<file path="src/rtl/max6675_pkg.sv">
// Shared types and frame layout for the MAX6675 thermocouple reader.
// Bit positions index the 16-bit frame as it leaves the converter, MSB first.
package max6675_pkg;

  typedef enum logic [1:0] {
    WAIT  = 2'd0,
    SETUP = 2'd1,
    SHIFT = 2'd2,
    DONE  = 2'd3
  } state_t;

  localparam int FRAME_BITS = 16;
  localparam int DUMMY_BIT  = 15;
  localparam int TEMP_MSB   = 14;
  localparam int TEMP_LSB   = 3;
  localparam int OPEN_BIT   = 2;
  localparam int ID_BIT     = 1;

  // Bit 0 (tristate) is never captured, so frames are carried as [15:1].
  function automatic logic frame_bad(input logic [FRAME_BITS-1:1] f);
    return f[DUMMY_BIT] | f[ID_BIT];
  endfunction

endpackage

</file>
<file path="src/rtl/sync_2ff.sv">
// Two-flop synchronizer for a single asynchronous input bit.
module sync_2ff (
  input  logic clk,
  input  logic rst_n,
  input  logic d,
  output logic q
);

  logic meta;

  always_ff @(posedge clk or negedge rst_n) begin
    if (!rst_n) begin
      meta <= 1'b0;
      q    <= 1'b0;
    end else begin
      meta <= d;
      q    <= meta;
    end
  end

endmodule

</file>
<file path="src/rtl/max6675_reader.sv">
// Periodic MAX6675 reader: waits out the conversion, clocks in one frame,
// and publishes whole-degree temperature with a one-cycle valid strobe.
module max6675_reader
  import max6675_pkg::*;
#(
  parameter int SCK_HALF_CYCLES = 25,
  parameter int CONV_CYCLES     = 11_000_000
) (
  input  logic        clk,
  input  logic        rst_n,
  input  logic        en,
  input  logic        so,
  output logic        cs_n,
  output logic        sck,
  output logic [11:0] temperature,
  output logic [1:0]  frac,
  output logic        open_tc,
  output logic        frame_err,
  output logic        valid,
  output logic [1:0]  debug_state
);

  localparam int CNT_MAX = (CONV_CYCLES > SCK_HALF_CYCLES) ? CONV_CYCLES : SCK_HALF_CYCLES;
  localparam int CNT_W   = $clog2(CNT_MAX + 1);
  localparam logic [CNT_W-1:0] CONV_LAST = CNT_W'(CONV_CYCLES - 1);
  localparam logic [CNT_W-1:0] HALF_LAST = CNT_W'(SCK_HALF_CYCLES - 1);

  state_t                  state;
  logic [CNT_W-1:0]        cnt;
  logic [3:0]              bit_cnt;
  logic [FRAME_BITS-1:1]   frame_q;
  logic                    so_s;

  sync_2ff u_so_sync (
    .clk   (clk),
    .rst_n (rst_n),
    .d     (so),
    .q     (so_s)
  );

  assign debug_state = state;

  always_ff @(posedge clk or negedge rst_n) begin
    if (!rst_n) begin
      state       <= WAIT;
      cnt         <= '0;
      bit_cnt     <= '0;
      frame_q     <= '0;
      cs_n        <= 1'b1;
      sck         <= 1'b0;
      temperature <= '0;
      frac        <= '0;
      open_tc     <= 1'b0;
      frame_err   <= 1'b0;
      valid       <= 1'b0;
    end else begin
      valid <= 1'b0;
      case (state)
        WAIT: begin
          cs_n <= 1'b1;
          sck  <= 1'b0;
          if (en) begin
            if (cnt == CONV_LAST) begin
              cnt   <= '0;
              cs_n  <= 1'b0;
              state <= SETUP;
            end else begin
              cnt <= cnt + 1'b1;
            end
          end
        end

        // tCSS; the closing edge raises sck and takes the first (MSB) sample.
        SETUP: begin
          if (cnt == HALF_LAST) begin
            cnt     <= '0;
            sck     <= 1'b1;
            bit_cnt <= '0;
            frame_q <= {frame_q[FRAME_BITS-2:1], so_s};
            state   <= SHIFT;
          end else begin
            cnt <= cnt + 1'b1;
          end
        end

        SHIFT: begin
          if (cnt == HALF_LAST) begin
            cnt <= '0;
            if (sck) begin
              sck <= 1'b0;
            end else if (bit_cnt == 4'(FRAME_BITS - 1)) begin
              cs_n  <= 1'b1;
              state <= DONE;
            end else begin
              sck     <= 1'b1;
              bit_cnt <= bit_cnt + 1'b1;
              // The last sample is the tristate bit, which is dropped.
              if (bit_cnt != 4'(FRAME_BITS - 2))
                frame_q <= {frame_q[FRAME_BITS-2:1], so_s};
            end
          end else begin
            cnt <= cnt + 1'b1;
          end
        end

        DONE: begin
          frame_err <= frame_bad(frame_q);
          open_tc   <= frame_q[OPEN_BIT];
          if (!frame_bad(frame_q) && !frame_q[OPEN_BIT]) begin
            temperature <= {2'b00, frame_q[TEMP_MSB:TEMP_LSB+2]};
            frac        <= frame_q[TEMP_LSB+1:TEMP_LSB];
          end
          valid <= 1'b1;
          cs_n  <= 1'b1;
          sck   <= 1'b0;
          cnt   <= '0;
          state <= WAIT;
        end

        default: begin
          cs_n  <= 1'b1;
          sck   <= 1'b0;
          cnt   <= '0;
          state <= WAIT;
        end
      endcase
    end
  end

endmodule
</file>
<file path="config.mk">
export PLATFORM = asap7
export DESIGN_NAME = max6675_reader
export DESIGN_NICKNAME = d
export VERILOG_FILES = /design/src/rtl/max6675_pkg.sv /design/src/rtl/sync_2ff.sv /design/src/rtl/max6675_reader.sv
export SDC_FILE = /design/constraint.sdc
export NUM_CORES = 1
export LEC_CHECK = 0
export BUFFER_PORTS_ARGS = -buffer_cell BUFx2_ASAP7_75t_R
export CAP_MARGIN = 20
export CORE_MARGIN = 1.5
export CORE_UTILIZATION = 55
export CORNER = TC
export CTS_CLUSTER_SIZE = 14
export DETAILED_ROUTE_END_ITERATION = 7
export PLACE_DENSITY = 0.75
export SYNTH_ARGS = -nofsm -noshare
export SYNTH_HDL_FRONTEND = slang
export SYNTH_SLANG_ARGS = --single-unit
</file>
<file path="constraint.sdc">
# times in ps, capacitances in fF
create_clock -name clk -period 620 [get_ports clk]
set_input_delay 62 -clock clk [delete_from_list [all_inputs] [get_ports clk]]
set_output_delay 62 -clock clk [all_outputs]
set_load 0.5 [all_outputs]
</file>
==> flow_metrics.env, run 1 <==
export IMPL_yosysWarnings=1
export IMPL_status="finished, final reports clean"
export IMPL_post_route_period_util_pct=67.49
export IMPL_num_vias=3224
export IMPL_power_mw=0.1477
export IMPL_wl_per_cell_um=1.713
export IMPL_tns_ps=0
export IMPL_grt_pass1_wl_um=1353
export IMPL_setup_viol=0
export IMPL_clock_sinks=64
export IMPL_clock_latency_ps=66
export IMPL_crit_type="reg -> reg"
export IMPL_boundaryPins=25
export IMPL_p_int_mw=0.09117
export IMPL_drc=0
export IMPL_ctsResizeCount=0
export IMPL_tightest_slew_ps=186.6
export IMPL_synth_seq_cells=64
export IMPL_end_kind="flop"
export IMPL_antenna_cells=0
export IMPL_maxCapViolCount=0
export IMPL_hold_viol_final=0
export IMPL_wl_um=817
export IMPL_fill_cells=456
export IMPL_drv_slew=0
export IMPL_power_switching_mw=0.05645
export IMPL_worstPathRequired_ps=664
export IMPL_synth_top_area_cell="DFFASRHQNx1"
export IMPL_synth_top_flop_cell="DFFASRHQNx1"
export IMPL_hpwl_um=601.3
export IMPL_worstPathMaxFanout=23
export IMPL_startpoint_type="flop"
export IMPL_hold_class="in -> reg"
export IMPL_start_util_pct=56.24
export IMPL_die_w_um=12.36
export IMPL_cts_root_buffer="BUFx2"
export IMPL_ys_types=34
export IMPL_p_seq_share_pct=47.2
export IMPL_p_leak_nw=43.65
export IMPL_clkSlewWorstSetupHoldPaths_ps=38
export IMPL_num_rows=34
export IMPL_p_per_area_mw_per_mm2=2681
export IMPL_peakVddDrop_uv=870.5
export IMPL_grt_pass1_vias=2965
export IMPL_numCtsBuffers=9
export IMPL_synth_top_area_share_pct=50.30
export IMPL_cts_tree="built"
export IMPL_drive_above_1_share_pct=24.45
export IMPL_ctsHtreeMaxLevel=3
export IMPL_yosys_top_cells_area="DFFASRHQNx1, NAND2x1, AOI21x1"
export IMPL_die_y_um=12.36
export IMPL_area_delta_synth_final_pct=14.21
export IMPL_drtPass1Iterations=4
export IMPL_gp_congestion=0.5110
export IMPL_skew_ps=6.707
export IMPL_nets=408
export IMPL_relSlewSlack_pct=41.68
export IMPL_drt_initial_drc_count=100
export IMPL_routed_via_density=6.759
export IMPL_ys_seq_area_share_pct=50.30
export IMPL_layout_common_cells="DFFASRHQNx1, TIEHIx1, INVx1"
export IMPL_max_freq_ghz=2.390
export IMPL_crit_arrival_ps=462
export IMPL_grt_usage_pct=6.828
export IMPL_core_um2=85.76
export IMPL_avgSynthCellArea_um2=0.1512
export IMPL_synthCells=319
export IMPL_power_frac_comb_pct=4.1
export IMPL_switching_share_pct=38.23
export IMPL_ant_nets=0
export IMPL_synthArstFlopShare_pct=100.0
export IMPL_finalWorstPathRequiredPeriod_ps=418.4
export IMPL_grt_max_degree=43
export IMPL_rsz0062_at_grt="false"
export IMPL_clkPwrFrac_pct=48.7
export IMPL_final_util_pct=64.23
export IMPL_clock_path_buffers=2
export IMPL_die_area_um2=152.9
export IMPL_io_buffers=22
export IMPL_grt_overflow_total=0
export IMPL_netlist_area_um2=48.23
[synth_stat cells, types with 4 or more instances]
| cell type | instances |
|---|---|
| BUFx2 | 8 |
| OA21x2 | 19 |
| AND2x2 | 12 |
| AND4x1 | 6 |
| NAND2x1 | 30 |
| AND2x4 | 5 |
| AOI21x1 | 19 |
| DFFASRHQNx1 | 64 |
| INVx1 | 33 |
| AND3x1 | 24 |
| OR4x1 | 12 |
| OR3x1 | 12 |
| BUFx3 | 4 |
| OAI21x1 | 6 |
| XOR2x2 | 6 |
| OR2x2 | 7 |
| OR5x1 | 5 |
| AND3x2 | 5 |
| AO21x1 | 17 |
[worst paths after layout]
| path | start | endpoint | slack [ps] | cells past startpoint |
|---|---|---|---|---|
| worst max-delay path | cnt[11] | frame_q[5] | 202 | 5 |
| worst min-delay path | so | u_so_sync.meta | 7 | 2 |
| worst max register to register | cnt[11] | frame_q[5] | 202 | 5 |
| worst min register to register | u_so_sync.meta | u_so_sync.q | 46 | 1 |
| max in group asynchronous | rst_n | cs_n | 456 | 2 |
| min in group asynchronous | rst_n | temperature[2] | 21 | 1 |
[cell families after synthesis]
kind of cell	Yosys count	synth area share, %
and+or+nand+nor	125	24.70
AOI/OAI and AO/OA	73	16.63
xor gates and xnor gates	8	2.660
other	2	0.1814
DFF	64	50.30
buffers and inverters	47	5.532
[metrics by stage]
step / std cells / cell area (um2) / setup slack (ps) / hold slack [ps]
after floorplan: 383 / 51.03 / 299.3 / 35.33
after global placement: 460 / 53.48 / 219.8 / 47.97
after detailed placement: 460 / 53.48 / 216.0 / 48.32
after CTS: 477 / 55.08 / 206.5 / 5.574
after global routing: 477 / 55.08 / 190.3 / 1.393
final: 477 / 55.08 / 201.6 / 7.148
[flip-flops by register name, summed over array words and instances, names as in the netlist]
register and flops:
u_so_sync.meta 1, frame_q 15, frac 2, cnt 24, sck 1, debug_state 2, cs_n 1, bit_cnt 4
valid 1, temperature 10, frame_err 1, u_so_sync.q 1, open_tc 1
[power by group through the flow]
stage               clock network [mW]  registers, mW  logic (mW)
floorplan                            0         0.0724     0.00319
global placement                     0         0.0724     0.00581
detailed placement                   0         0.0724     0.00584
CTS                             0.0725         0.0697     0.00596
global route                    0.0769         0.0696     0.00670
finish                          0.0719         0.0697     0.00607
[critical path, cell delays in order (launching register included)]
cell         delay, ps
DFFASRHQNx1         89
AND4x1              38
AND5x1              54
AND3x1              96
NAND2x1             86
AOI21x1             28
[layer usage]
layer	vias to the layer above	track usage, %	routed length (um)
M1	1203	-	-
M2	1798	16.04	316
M3	203	13.12	388
M4	20	2.619	92
M5	0	1.833	20
M6	0	0	0
M7	-	0	0
[layout make-up]
cell class	instances	area (um2)	area share [%]
clock buffer	9	0.6561	1.191
clock inverter	7	0.8748	1.588
inverter	33	1.443	2.620
multi-input combinational	206	21.21	38.51
sequential	64	24.26	44.04
tap	68	1.983	3.600
tie	66	2.887	5.241
timing repair buffer	24	1.764	3.203
[timing repair]
action / CTS / global route
setup buffers: 0 / 0
hold buffers: 1 / 0
hold endpoints to repair: 1 / 0
Note: power is estimated with default switching activity, not from simulation.
==> run 2, diff against run 1 <==
Clock period 620 ps to 430 ps, I/O delays scaled along.
==> flow_metrics.env, run 2 (same netlist as run 1, synthesis figures left out) <==
export IMPL_status="finished, final reports clean"
export IMPL_drtPass1Iterations=4
export IMPL_wl_m4_um=78
export IMPL_worstPathMaxFanout=12
export IMPL_timing_rr_end="cnt[21]"
export IMPL_m3_usage_pct=12.45
export IMPL_grt_pass1_vias=2885
export IMPL_drt_m2_wl_um=319
export IMPL_gp_congestion=0.5294
export IMPL_num_rows=34
export IMPL_route_m3_wl_um=386
export IMPL_power_switching_mw=0.07788
export IMPL_drc=0
export IMPL_grt_max_degree=44
export IMPL_post_route_period_util_pct=88.19
export IMPL_drt_initial_drc_count=87
export IMPL_die_area_um2=152.9
export IMPL_worst_r2r_cell_count=6
export IMPL_rsz0062_at_grt="false"
export IMPL_area_delta_synth_final_pct=14.36
export IMPL_switching_share_pct=36.26
export IMPL_rrSetupSlack_ps=51
export IMPL_core_um2=85.76
export IMPL_numCtsBuffers=9
export IMPL_largest_reg_flops=24
export IMPL_relSlewSlack_pct=40.85
export IMPL_cts_root_buffer="BUFx2"
export IMPL_clkPwrFrac_pct=49.1
export IMPL_hpwl_um=584.1
export IMPL_hold_end="u_so_sync.meta"
export IMPL_grt_pass1_wl_um=1333
export IMPL_grt_usage_pct=6.671
export IMPL_post_place_ws_ps=62.82
export IMPL_layout_common_cells="DFFASRHQNx1, TIEHIx1, INVx1, BUFx2, NAND2x1"
export IMPL_ant_nets=0
export IMPL_io_buffers=22
export IMPL_boundaryPins=25
export IMPL_num_vias=3206
export IMPL_power_frac_comb_pct=4.1
export IMPL_worstPathRequired_ps=489
export IMPL_grt_busiest_layer="M2"
export IMPL_p_leak_nw=44.17
export IMPL_p_int_mw=0.1368
export IMPL_clkSlewWorstSetupHoldPaths_ps=37
export IMPL_maxCapViolCount=0
export IMPL_r2r_start="cnt[11]"
export IMPL_worstHoldPathCells=3
export IMPL_finalWorstPathRequiredPeriod_ps=379.2
export IMPL_tns_ps=0
export IMPL_ctsHtreeMaxLevel=3
export IMPL_holdWs_ps=7.138
export IMPL_ctsResizeCount=0
export IMPL_nets=411
export IMPL_die_w_um=12.36
export IMPL_grt_overflow_total=0
export IMPL_dp_cells=462
export IMPL_p_per_area_mw_per_mm2=3894
export IMPL_final_setup_worst_slack_ps=50.78
export IMPL_use_m4_pct=2.069
export IMPL_m2_usage_pct=16.31
export IMPL_max_freq_ghz=2.637
export IMPL_skew_ps=7.539
export IMPL_drive_above_1_share_pct=25.00
export IMPL_hold_viol_final=0
export IMPL_largest_register="cnt"
export IMPL_cts_tree="built"
export IMPL_instances_no_fill=480
export IMPL_p_seq_share_pct=46.8
export IMPL_min_from="so"
export IMPL_drv_slew=0
export IMPL_hold_class="in -> reg"
export IMPL_setup_viol=0
export IMPL_crit_arrival_ps=439
export IMPL_startpoint_type="flop"
export IMPL_reg_top3="cnt x24, frame_q x15, temperature x10"
export IMPL_end_kind="flop"
export IMPL_routed_via_density=6.679
export IMPL_peakVddDrop_uv=1287
export IMPL_die_y_um=12.36
export IMPL_clock_path_buffers=2
export IMPL_tightest_slew_ps=189.3
export IMPL_crit_type="reg -> reg"
export IMPL_antenna_cells=0
export IMPL_clock_sinks=64
export IMPL_wl_per_cell_um=1.677
export IMPL_clock_latency_ps=66
export IMPL_start_util_pct=56.24
export IMPL_wl_um=805
## run 2: cell types whose count changed in the layout (fill, tap and decap cells not counted), sizes merged
cell     change
CKINVDC      -1
BUF          +4
## run 2: how the worst max path moves through the flow
stage / start / to / slack (ps) / depth (start not counted)
detailed placement: cnt[11] / cnt[21] / 63 / 6
global placement: cnt[11] / cnt[21] / 67 / 6
CTS: cnt[11] / cnt[21] / 53 / 6
floorplan: cnt[11] / cnt[18] / 109 / 7
global route: cnt[11] / cnt[21] / 41 / 6
finish: cnt[11] / cnt[21] / 51 / 6
## run 2: per-layer routing
metal,vias up,share of wire (%)
M1,1209,-
M2,1784,40
M7,-,0
M5,0,2.6
M3,192,48
M6,0,0
M4,21,9.7
## run 2: critical path: stages, from the launching register on
cell,delay (ps)
DFFASRHQNx1,91
OR4x1,44
OR5x1,58
OR4x1,52
AOI22x1,22
NAND2x1,43
OA211x2,60
## run 2: what timing repair did
item,4_1_cts,5_1_grt
hold endpoints to repair,1,0
setup buffers,0,0
hold buffers,2,0
## run 2: stage by stage
| step | area [um2] | utilization [%] | power [mW] |
|---|---|---|---|
| floorplan | 51.03 | - | 0.1090 |
| global placement | 53.65 | 62.56 | 0.1128 |
| detailed placement | 53.65 | 62.56 | 0.1128 |
| CTS | 55.16 | 64.31 | 0.2159 |
| global route | 55.16 | 64.31 | 0.2217 |
| finish | 55.16 | 64.31 | 0.2148 |
## run 2: cell type report
type	instances	area [um2]
fillers	453	30.60
flip-flops and latches	64	24.26
multi-input cells	206	21.21
tie cells	66	2.887
repair buffers	27	2.012
well taps	68	1.983
inverters	33	1.443
clock buffers	10	0.8311
clock inverters	6	0.5249
## run 2: power by group through the flow
stage                     registers (mW)  logic [mW]  clock network [mW]
final                              0.101     0.00884               0.105
after global routing               0.100     0.00970               0.112
after CTS                          0.101     0.00871               0.107
after detailed placement           0.104     0.00842                   0
after global placement             0.104     0.00842                   0
after floorplan                    0.104     0.00459                   0
==> run 3, diff against run 2 <==
Settings changed: BUFFER_PORTS_ARGS -buffer_cell BUFx2_ASAP7_75t_R to default, DONT_BUFFER_PORTS from default to 1, PLACE_DENSITY 0.75 to 0.73.
Clock period 430 ps to 490 ps, I/O delays scaled along.
==> flow_metrics.env, run 3 (same netlist as run 1, synthesis figures left out) <==
export IMPL_max_freq_ghz=2.618
export IMPL_grt_pass1_vias=2779
export IMPL_largest_register="cnt"
export IMPL_post_cts_setup_buffers=0
export IMPL_drive_above_1_share_pct=21.17
export IMPL_status="finished, final reports clean"
export IMPL_reg_top3="cnt x24, frame_q x15, temperature x10"
export IMPL_wl_per_cell_um=1.713
export IMPL_cts_tree="built"
export IMPL_grt_usage_pct=6.639
export IMPL_die_y_um=12.36
export IMPL_cts_root_buffer="BUFx2"
export IMPL_largest_reg_flops=24
export IMPL_slowest_delay_ps=91
export IMPL_tns_ps=0
export IMPL_routed_via_density=6.841
export IMPL_design_area_um2=53.95
export IMPL_ctsHtreeMaxLevel=3
export IMPL_path_cells="OR4x1, OR5x1, OR4x1, AOI22x1, NAND2x1, OA211x2"
export IMPL_hold_viol_final=0
export IMPL_worstPathRequired_ps=550
export IMPL_skew_ps=6.427
export IMPL_grt_pass1_wl_um=1328
export IMPL_drt_initial_drc_count=105
export IMPL_crit_path_frequent_cell="OR4x1"
export IMPL_die_area_um2=152.9
export IMPL_relSlewSlack_pct=49.02
export IMPL_numCtsBuffers=9
export IMPL_wl_um=788
export IMPL_drtPass1Iterations=3
export IMPL_peakVddDrop_uv=1077
export IMPL_maxCapViolCount=0
export IMPL_hold_class="in -> reg"
export IMPL_clock_latency_ps=66
export IMPL_boundaryPins=25
export IMPL_clock_path_buffers=2
export IMPL_core_um2=85.76
export IMPL_p_per_area_mw_per_mm2=3482
export IMPL_r2r_start="cnt[11]"
export IMPL_startpoint_type="flop"
export IMPL_clkSlewWorstSetupHoldPaths_ps=36
export IMPL_drv_slew=0
export IMPL_tightest_slew_ps=163.1
export IMPL_antenna_cells=0
export IMPL_grt_overflow_total=0
export IMPL_setup_viol=0
export IMPL_area_delta_synth_final_pct=11.85
export IMPL_rsz0062_at_grt="false"
export IMPL_critPathBufInv=0
export IMPL_postPlaceCellArea_um2=51.88
export IMPL_critPathLaunch="cnt[11]"
export IMPL_clock_sinks=64
export IMPL_nets=391
export IMPL_num_vias=3147
export IMPL_drc=0
export IMPL_crit_type="reg -> reg"
export IMPL_slowest_stage="DFFASRHQNx1"
export IMPL_hpwl_um=551.7
export IMPL_finalWorstPathRequiredPeriod_ps=382.0
export IMPL_p_leak_nw=41.51
export IMPL_num_rows=34
export IMPL_ant_nets=0
export IMPL_io_buffers=0
export IMPL_end_kind="flop"
export IMPL_worstPathMaxFanout=12
export IMPL_start_util_pct=56.24
export IMPL_gp_congestion=0.5235
export IMPL_die_w_um=12.36
export IMPL_min_from="so"
export IMPL_layout_common_cells="DFFASRHQNx1, TIEHIx1, INVx1"
export IMPL_grt_max_degree=65
export IMPL_post_route_period_util_pct=77.95
export IMPL_crit_family="simple AND/OR/NAND/NOR gates"
export IMPL_crit_arrival_ps=442
==> run 3: changes by cell type in the layout (fill, tap and decap cells not counted) <==
cell	delta
BUFx2	-19
INVx4	-2
BUFx3	-2
INVx5	+2
CKINVDCx5p33	+1
==> run 3: path summary, 6_finish.rpt <==
kind / to / slack (ps) / depth (start not counted)
setup / recovery: cnt[16] / 108 / 6
hold / removal: u_so_sync.meta / 13 / 3
setup reg to reg: cnt[16] / 108 / 6
hold reg to reg: u_so_sync.q / 47 / 1
max in group asynchronous: cs_n / 403 / 3
min in group asynchronous: temperature[1] / 13 / 3
==> run 3: final cells by class <==
class / instances / area (um2)
sequential: 64 / 24.26
tap: 68 / 1.983
fill: 448 / 31.81
timing repair buffer: 7 / 0.6269
inverter: 33 / 1.443
clock inverter: 7 / 0.8748
multi-input combinational: 206 / 21.21
clock buffer: 9 / 0.6561
tie: 66 / 2.887
==> run 3: power by group <==
group          internal, mW  switching, mW
sequential           0.0881      0.0000682
combinational      0.000930        0.00690
clock                0.0267         0.0652
total                 0.116         0.0721
==> run 3: routing by layer <==
| metal | track usage [%] | vias up | wire, um | part of all wire (%) |
|---|---|---|---|---|
| M1 | - | 1169 | - | - |
| M2 | 16.33 | 1755 | 317 | 40 |
| M3 | 12.09 | 201 | 365 | 46 |
| M4 | 2.776 | 22 | 88 | 11 |
| M5 | 1.617 | 0 | 16 | 2.0 |
| M6 | 0 | 0 | 0 | 0 |
| M7 | 0 | - | 0 | 0 |
==> run 3: repair_timing <==
item,in CTS,in global routing
hold buffers,5,1
hold endpoints to repair,65,10
setup endpoints to repair,0,0
==> run 3: worst reg2reg max path, stage delays in order, from the launching register on <==
cell	delay, ps
DFFASRHQNx1	91
OR4x1	45
OR5x1	59
OR4x1	53
AOI22x1	22
NAND2x1	44
OA211x2	65
==> run 3: through the flow <==
step / power [mW] / setup WS [ps] / util (%) / cells / hold slack [ps]
floorplan: 0.09563 / 169.3 / - / 383 / 22.33
global placement: 0.09542 / 124.0 / 60.49 / 438 / 29.10
detailed placement: 0.09541 / 120.5 / 60.49 / 438 / 29.14
CTS: 0.1886 / 113.3 / 62.82 / 459 / 1.941
global route: 0.1948 / 98.65 / 62.90 / 460 / 5.833
finish: 0.1878 / 108.0 / 62.90 / 460 / 12.82
